[src/rtl/sync_fifo_gen_pkg.sv]
// fifo_pkg: shared types and helpers for sync_fifo_gen.
//   addr_w()      - address width for a given depth (clog2, min 1)
//   fifo_mode_e   - read mode selector (STD registered read / FWFT)
//   *_ok()        - parameter legality predicates used by elaboration checks
package fifo_pkg;

  typedef enum logic {STD = 1'b0, FWFT = 1'b1} fifo_mode_e;

  function automatic int addr_w(input int depth);
    return (depth <= 2) ? 1 : $clog2(depth);
  endfunction

  function automatic bit depth_ok(input int depth);
    return (depth >= 2) && ((depth & (depth - 1)) == 0);
  endfunction

  function automatic bit afull_ok(input int th, input int depth);
    return (th >= 1) && (th <= depth);
  endfunction

  function automatic bit aempty_ok(input int th, input int depth);
    return (th >= 0) && (th <= depth - 1);
  endfunction

endpackage

[src/rtl/sync_fifo_gen_if.sv]
// sync_fifo_gen_if: producer/consumer bundle for sync_fifo_gen.
//   master - the user side: drives wdata/wen/ren/err_clr, observes status
//   slave  - the FIFO side: the reverse
//   count is AW+1 bits so it can represent 0..DEPTH.
interface sync_fifo_gen_if #(
  parameter int DATA_W = 8,
  parameter int DEPTH  = 16
);
  localparam int AW = fifo_pkg::addr_w(DEPTH);

  logic [DATA_W-1:0] wdata;
  logic              wen;
  logic              ren;
  logic              err_clr;
  logic [DATA_W-1:0] rdata;
  logic              rvalid;
  logic              full;
  logic              empty;
  logic              almost_full;
  logic              almost_empty;
  logic [AW:0]       count;
  logic              overflow;
  logic              underflow;

  modport master (
    output wdata, wen, ren, err_clr,
    input  rdata, rvalid, full, empty, almost_full, almost_empty,
           count, overflow, underflow
  );

  modport slave (
    input  wdata, wen, ren, err_clr,
    output rdata, rvalid, full, empty, almost_full, almost_empty,
           count, overflow, underflow
  );
endinterface

[src/rtl/sync_fifo_gen_ram.sv]
// fifo_ram: DATA_W x DEPTH simple dual-port storage.
//   clk          - write clock
//   we/waddr/wdata - synchronous write port
//   raddr/rdata  - asynchronous (combinational) read port
// Not reset: contents are only meaningful between the pointers.
module fifo_ram #(
  parameter int DATA_W = 8,
  parameter int DEPTH  = 16,
  parameter int AW     = 4
) (
  input  logic              clk,
  input  logic              we,
  input  logic [AW-1:0]     waddr,
  input  logic [DATA_W-1:0] wdata,
  input  logic [AW-1:0]     raddr,
  output logic [DATA_W-1:0] rdata
);

  logic [DATA_W-1:0] mem_q [DEPTH];

  always_ff @(posedge clk) begin
    if (we) mem_q[waddr] <= wdata;
  end

  assign rdata = mem_q[raddr];

endmodule

[src/rtl/sync_fifo_gen.sv]
// sync_fifo_gen: single-clock parametrised FIFO.
//   clk   - clock, rising edge
//   reset - synchronous, active-low
//   bus   - sync_fifo_gen_if.slave: wdata/wen, ren, err_clr in;
//           rdata/rvalid, full/empty, almost_full/almost_empty, count,
//           sticky overflow/underflow out
// FWFT=0: rdata is a register loaded on an accepted read, rvalid pulses
//         one cycle later. FWFT=1: rdata shows the head word whenever
//         non-empty and ren pops it.
// All status is decoded from the registered count, so full/empty have no
// combinational path from wen/ren.
module sync_fifo_gen #(
  parameter int DATA_W    = 8,
  parameter int DEPTH     = 16,
  parameter int AFULL_TH  = DEPTH - 2,
  parameter int AEMPTY_TH = 2,
  parameter int FWFT      = 0
) (
  input  logic          clk,
  input  logic          reset,
  sync_fifo_gen_if.slave bus
);
  import fifo_pkg::*;

  localparam int AW = addr_w(DEPTH);
  localparam fifo_mode_e MODE = (FWFT != 0) ? fifo_pkg::FWFT : fifo_pkg::STD;

  localparam logic [AW:0] PTR_ONE  = (AW+1)'(1);
  localparam logic [AW:0] DEPTH_C  = (AW+1)'(DEPTH);
  localparam logic [AW:0] AFULL_C  = (AW+1)'(AFULL_TH);
  localparam logic [AW:0] AEMPTY_C = (AW+1)'(AEMPTY_TH);

  if (!depth_ok(DEPTH)) begin : g_bad_depth
    $error("sync_fifo_gen: DEPTH must be a power of two >= 2");
  end
  if (DATA_W < 1) begin : g_bad_width
    $error("sync_fifo_gen: DATA_W must be >= 1");
  end
  if (!afull_ok(AFULL_TH, DEPTH)) begin : g_bad_afull
    $error("sync_fifo_gen: AFULL_TH out of range 1..DEPTH");
  end
  if (!aempty_ok(AEMPTY_TH, DEPTH)) begin : g_bad_aempty
    $error("sync_fifo_gen: AEMPTY_TH out of range 0..DEPTH-1");
  end

  logic [AW:0]       wptr_q, wptr_d;
  logic [AW:0]       rptr_q, rptr_d;
  logic [AW:0]       count_q, count_d;
  logic [DATA_W-1:0] rdata_q, rdata_d;
  logic              rvalid_q, rvalid_d;
  logic              ovf_q, ovf_d;
  logic              udf_q, udf_d;

  logic              full_w, empty_w;
  logic              wr_acc, rd_acc;
  logic [DATA_W-1:0] ram_rdata;

  assign full_w  = (count_q == DEPTH_C);
  assign empty_w = (count_q == '0);

  // Acceptance uses only registered state: a same-cycle read never frees a
  // slot for a write at full, nor does a same-cycle write feed a read at empty.
  assign wr_acc = bus.wen && !full_w;
  assign rd_acc = bus.ren && !empty_w;

  fifo_ram #(.DATA_W(DATA_W), .DEPTH(DEPTH), .AW(AW)) u_ram (
    .clk   (clk),
    .we    (wr_acc),
    .waddr (wptr_q[AW-1:0]),
    .wdata (bus.wdata),
    .raddr (rptr_q[AW-1:0]),
    .rdata (ram_rdata)
  );

  always_comb begin
    wptr_d   = wptr_q;
    rptr_d   = rptr_q;
    rdata_d  = rdata_q;
    rvalid_d = rd_acc;
    ovf_d    = ovf_q;
    udf_d    = udf_q;

    if (wr_acc) wptr_d = wptr_q + PTR_ONE;
    if (rd_acc) begin
      rptr_d  = rptr_q + PTR_ONE;
      rdata_d = ram_rdata;
    end

    // Pointers carry a wrap bit, so the modular difference is the occupancy.
    count_d = wptr_d - rptr_d;

    // Clear first, then set, so a fresh error in the clearing cycle sticks.
    if (bus.err_clr)              ovf_d = 1'b0;
    if (bus.err_clr)              udf_d = 1'b0;
    if (bus.wen && full_w)        ovf_d = 1'b1;
    if (bus.ren && empty_w)       udf_d = 1'b1;
  end

  always_ff @(posedge clk) begin
    if (!reset) begin
      wptr_q   <= '0;
      rptr_q   <= '0;
      count_q  <= '0;
      rdata_q  <= '0;
      rvalid_q <= 1'b0;
      ovf_q    <= 1'b0;
      udf_q    <= 1'b0;
    end else begin
      wptr_q   <= wptr_d;
      rptr_q   <= rptr_d;
      count_q  <= count_d;
      rdata_q  <= rdata_d;
      rvalid_q <= rvalid_d;
      ovf_q    <= ovf_d;
      udf_q    <= udf_d;
    end
  end

  // FWFT presents the head word straight from the array; zero while empty
  // keeps rdata at its reset value when nothing is stored.
  assign bus.rdata  = (MODE == fifo_pkg::FWFT) ? (empty_w ? '0 : ram_rdata) : rdata_q;
  assign bus.rvalid = (MODE == fifo_pkg::FWFT) ? !empty_w : rvalid_q;

  assign bus.full         = full_w;
  assign bus.empty        = empty_w;
  assign bus.almost_full  = (count_q >= AFULL_C);
  assign bus.almost_empty = (count_q <= AEMPTY_C);
  assign bus.count        = count_q;
  assign bus.overflow     = ovf_q;
  assign bus.underflow    = udf_q;

endmodule

[src/flat_wrapper.sv]
// flat-port wrapper written by rule: the top's interface ports become plain ports
module sync_fifo_gen_flat import fifo_pkg::*;
#(
  parameter int DATA_W    = 8,
  parameter int DEPTH     = 16,
  parameter int AFULL_TH  = DEPTH - 2,
  parameter int AEMPTY_TH = 2,
  parameter int FWFT      = 0
)
  (clk, reset, bus_wdata, bus_wen, bus_ren, bus_err_clr, bus_rdata, bus_rvalid, bus_full, bus_empty, bus_almost_full, bus_almost_empty, bus_count, bus_overflow, bus_underflow);
  sync_fifo_gen_if #(.DATA_W(DATA_W), .DEPTH(DEPTH)) bus_i ();
  input  logic clk;
  input  logic reset;
  input wire logic [$bits(bus_i.wdata)-1:0] bus_wdata;
  input wire logic [$bits(bus_i.wen)-1:0] bus_wen;
  input wire logic [$bits(bus_i.ren)-1:0] bus_ren;
  input wire logic [$bits(bus_i.err_clr)-1:0] bus_err_clr;
  output wire logic [$bits(bus_i.rdata)-1:0] bus_rdata;
  output wire logic [$bits(bus_i.rvalid)-1:0] bus_rvalid;
  output wire logic [$bits(bus_i.full)-1:0] bus_full;
  output wire logic [$bits(bus_i.empty)-1:0] bus_empty;
  output wire logic [$bits(bus_i.almost_full)-1:0] bus_almost_full;
  output wire logic [$bits(bus_i.almost_empty)-1:0] bus_almost_empty;
  output wire logic [$bits(bus_i.count)-1:0] bus_count;
  output wire logic [$bits(bus_i.overflow)-1:0] bus_overflow;
  output wire logic [$bits(bus_i.underflow)-1:0] bus_underflow;
  assign bus_i.wdata = bus_wdata;
  assign bus_i.wen = bus_wen;
  assign bus_i.ren = bus_ren;
  assign bus_i.err_clr = bus_err_clr;
  assign bus_rdata = bus_i.rdata;
  assign bus_rvalid = bus_i.rvalid;
  assign bus_full = bus_i.full;
  assign bus_empty = bus_i.empty;
  assign bus_almost_full = bus_i.almost_full;
  assign bus_almost_empty = bus_i.almost_empty;
  assign bus_count = bus_i.count;
  assign bus_overflow = bus_i.overflow;
  assign bus_underflow = bus_i.underflow;
  sync_fifo_gen #(.DATA_W(DATA_W), .DEPTH(DEPTH), .AFULL_TH(AFULL_TH), .AEMPTY_TH(AEMPTY_TH), .FWFT(FWFT)) u_core (.clk(clk), .reset(reset), .bus(bus_i));
endmodule
[config.mk]
export PLATFORM = ihp-sg13g2
export DESIGN_NAME = sync_fifo_gen_flat
export DESIGN_NICKNAME = d
export VERILOG_FILES = /design/src/rtl/sync_fifo_gen_pkg.sv /design/src/rtl/sync_fifo_gen_if.sv /design/src/rtl/sync_fifo_gen_ram.sv /design/src/rtl/sync_fifo_gen.sv /design/src/flat_wrapper.sv
export SDC_FILE = /design/constraint.sdc
export NUM_CORES = 1
export LEC_CHECK = 0
export BUFFER_PORTS_ARGS = -buffer_cell sg13g2_buf_2
export CORE_MARGIN = 18
export CORE_UTILIZATION = 40
export CTS_CLUSTER_SIZE = 6
export DETAILED_ROUTE_END_ITERATION = 7
export GPL_TIMING_DRIVEN = 1
export PLACE_DENSITY = 0.7
export RECOVER_POWER = 100
export SLEW_MARGIN = 20
export SYNTH_ARGS = -nofsm -noshare
export SYNTH_HDL_FRONTEND = slang
export SYNTH_SLANG_ARGS = --single-unit
[constraint.sdc]
create_clock -name clk -period 1.65 [get_ports clk]
set_input_delay 0.0825 -clock clk [delete_from_list [all_inputs] [get_ports clk]]
set_output_delay 0.0825 -clock clk [all_outputs]
set_load 0.01 [all_outputs]
==> run metrics <==
Hold WC Path Type input pin to flip-flop; placed insts 744; All-Layer GR Usage 7.138%; Synth Instances 551; Area growth syn-to-layout 25.10%; maximum VDD drop 7420 uV; max cap viols 0; number of buffers added on ports 32; initial antenna violation count 0; placed cell area 14960 sq um; Die Width 219.4 microns; most frequent cell on the critical path o21ai_1; final worst path period share 101.9%; f_max 0.5949 GHz; register area share after synthesis 56.08%; WP buf/inv 3; Critical Path End Type flip-flop; worst-skew pair later-pin latency 0.37 ns; status complete, but fails checks; worst r2r path cells 9; Slew headroom 74.33%; layout cell share with drive strength beyond 1 12.00%; Die Height 219.4 microns; CTS Buffer Depth 3; vias in the first global route 5189; worst path required time 1.91 ns; Finish-stage setup viols 2; worst path arrival time 1.94 ns; worst r2r dst u_core.bus.count[4]$_SDFF_PN0_; yosys warns 1; largest net degree at the start of global routing 17; hpwl dp 17810 microns; Worst Path Max Fanout 6; Row Count 48; RSZ-0062 raised after global routing true; critical path's slowest cell or4_1; setup ws final -0.03089 ns; FF-to-FF Start u_core.bus.count[0]$_SDFF_PN0_; CP startpoint u_core.bus.count[0]$_SDFF_PN0_; Seq cells post-synth 154; Crit path max-delay family compound AO/OA/AOI/OAI gates; total global routing overflow 0; RePlAce Congestion 0.4499; leakage 1139 nW; CTS tree built; Vias/cell 6.025; n_diodes 0; wirelength, routed 25370 microns; Crit Path Category flip-flop to flip-flop; final cell count without fillers 825; first-pass GRT wire length 38570 microns; Clk pin slew, worst setup/hold paths 0.02 ns; Inserted Clock Buffers 49; DRC viols 0; max-fanout violation count 1; fillers 1776; DR WL/cell 30.75 microns; critical path, cell by cell or4_1 > buf_1 > o21ai_1 > xor2_1 > buf_2 > buf_8 > o21ai_1 > a221oi_1 > mux2_1; DR iter-0 viols 220; reg2reg setup slack -0.03 ns; Final Critical Period 1.681 ns; H-tree depth 5; clk root buf buf_8; Synth cell types 30; clk_skew 0.01224 ns; Tapcells 0; Post-Synthesis Mean Instance Area 24.41 sq um; final hold violations 0; failing checks fanout limit, setup timing; die area 48130 sq um; Nets 834; drt pass-1 iters 4; via count 4971; core area 33180 sq um; startpoint types flip-flop; initial core utilization 40.54%; Worst Setup EP u_core.bus.count[4]$_SDFF_PN0_; Syn Std Cell Area 13450 sq um; post-route antenna net violation count 0; io pins 33; power density cells 738.7 nW/um^2; Final Slew Violations 0; clock sink count 154; WP depth 9; max incr delay on CP 0.29 ns; fin area 16830 sq um; measured slew at the worst slew-check pin 0.6437 ns
==> worst min-delay path by stage <==
| stage | start | to | slack [ns] | cells past startpoint |
|---|---|---|---|---|
| detailed placement | reset | u_core.rptr_q[3]$_SDFF_PN0_ | 0.28 | 2 |
| CTS | bus_wdata[7] | u_core.u_ram.mem_q[9][7]$_DFFE_PP_ | 0.07 | 3 |
| floorplan | reset | u_core.rptr_q[3]$_SDFF_PN0_ | 0.17 | 1 |
| finish | bus_wdata[7] | u_core.u_ram.mem_q[9][7]$_DFFE_PP_ | 0.11 | 3 |
| global route | bus_wdata[7] | u_core.u_ram.mem_q[9][7]$_DFFE_PP_ | 0.11 | 3 |
| global placement | bus_wdata[3] | u_core.u_ram.mem_q[8][3]$_DFFE_PP_ | 0.28 | 2 |
==> sequential cells by signal, summed over array words and instances, names as in the netlist <==
name and count:
u_core.bus.count 5, u_core.bus.overflow 1, u_core.bus.rdata 8, u_core.bus.rvalid 1, u_core.bus.underflow 1, u_core.rptr_q 5, u_core.u_ram.mem_q 128, u_core.wptr_q 5
==> cell families (layout without fill, tap and decap cells) <==
family          count (synthesis)  in the layout  share of synthesized area [%]
other cells                     1            154                        0.05395
compound gates                 37             37                          2.737
flops                         154            154                          56.08
xor+xnor                       16             16                          1.726
simple gates                  104            104                          6.744
buf+inv                        68            189                          3.655
mux                           171            171                          29.00
==> stage by stage <==
stage / util (%) / worst slack (ns) / total power, mW / hold slack, ns / TNS (ns)
floorplan: - / 0.1642 / 7.584 / 0.1690 / 0
CTS: 50.30 / 0.003689 / 12.39 / 0.07236 / 0
detailed placement: 45.07 / 0.02264 / 8.193 / 0.2843 / 0
global placement: 45.07 / 0.09375 / 8.121 / 0.2821 / 0
global route: 50.72 / -0.1046 / 12.87 / 0.1080 / -0.5073
finish: 50.72 / -0.03089 / 12.43 / 0.1064 / -0.04645
==> worst min-delay path: stages <==
cell,delay (ns)
buf_2,0.07
buf_1,0.14
mux2_1,0.14
==> cell type report <==
type | count | area [sq um] | area share [%]
sequential | 154 | 7552 | 44.87
multi-input combinational | 328 | 5423 | 32.23
tie | 154 | 1118 | 6.641
inverter | 10 | 54.43 | 0.3234
clock inverter | 6 | 32.66 | 0.1941
timing repair buffer | 124 | 1145 | 6.803
clock buffer | 49 | 1504 | 8.938
==> power by group <==
part | internal (mW) | total, mW | switching, mW
clock | 2.88 | 4.16 | 1.28
combinational | 1.12 | 2.14 | 1.01
sequential | 5.90 | 6.14 | 0.238
==> Yosys cell counts, drive strengths merged <==
cell    number  share of area [%]
or4          1               0.11
o21ai       11               0.74
dfrbpq     154                 56
buf         58                3.3
nor4         7               0.73
or2          3               0.20
mux2       131                 18
xnor2       14                1.5
a221oi       4               0.43
nor2b        4               0.27
and4         1               0.11
mux4        40                 11
tiehi        1              0.054
and3         2               0.19
nor3         4               0.27
nand4        2               0.16
nand2b       5               0.34
nand2       26                1.4
nor2        27                1.5
nand3        9               0.61
inv         10               0.40
xor2         2               0.22
or3          1              0.094
and2        12               0.81
a21oi       19                1.3
a22oi        3               0.24
==> layout by cell type, fill, tap and decap left out, types with 18 or more instances in the layout <==
cell	Yosys	final
a21oi_1	18	18
buf_2	5	33
buf_8	0	35
buf_1	52	71
mux4_1	40	40
mux2_1	131	131
nor2_1	27	27
tiehi	1	154
nand2_1	26	25
dfrbpq_1	154	150
==> timing repair <==
action / 4_1_cts / 5_1_grt
hold endpoints to repair: 25 / 0
setup buffers: 0 / 15
endpoints found under the setup margin: 0 / 43
hold buffers: 12 / 0
resized for setup: 0 / 11
==> layer usage <==
metal / global-route usage [%] / vias to the layer above / wire (microns)
Metal4: 0.1193 / 0 / 774
Metal3: 10.91 / 127 / 10750
Metal2: 18.37 / 2308 / 13850
Metal1: - / 2536 / -
Metal5: 0 / - / 0
Note: power is estimated with default switching activity, not from simulation.
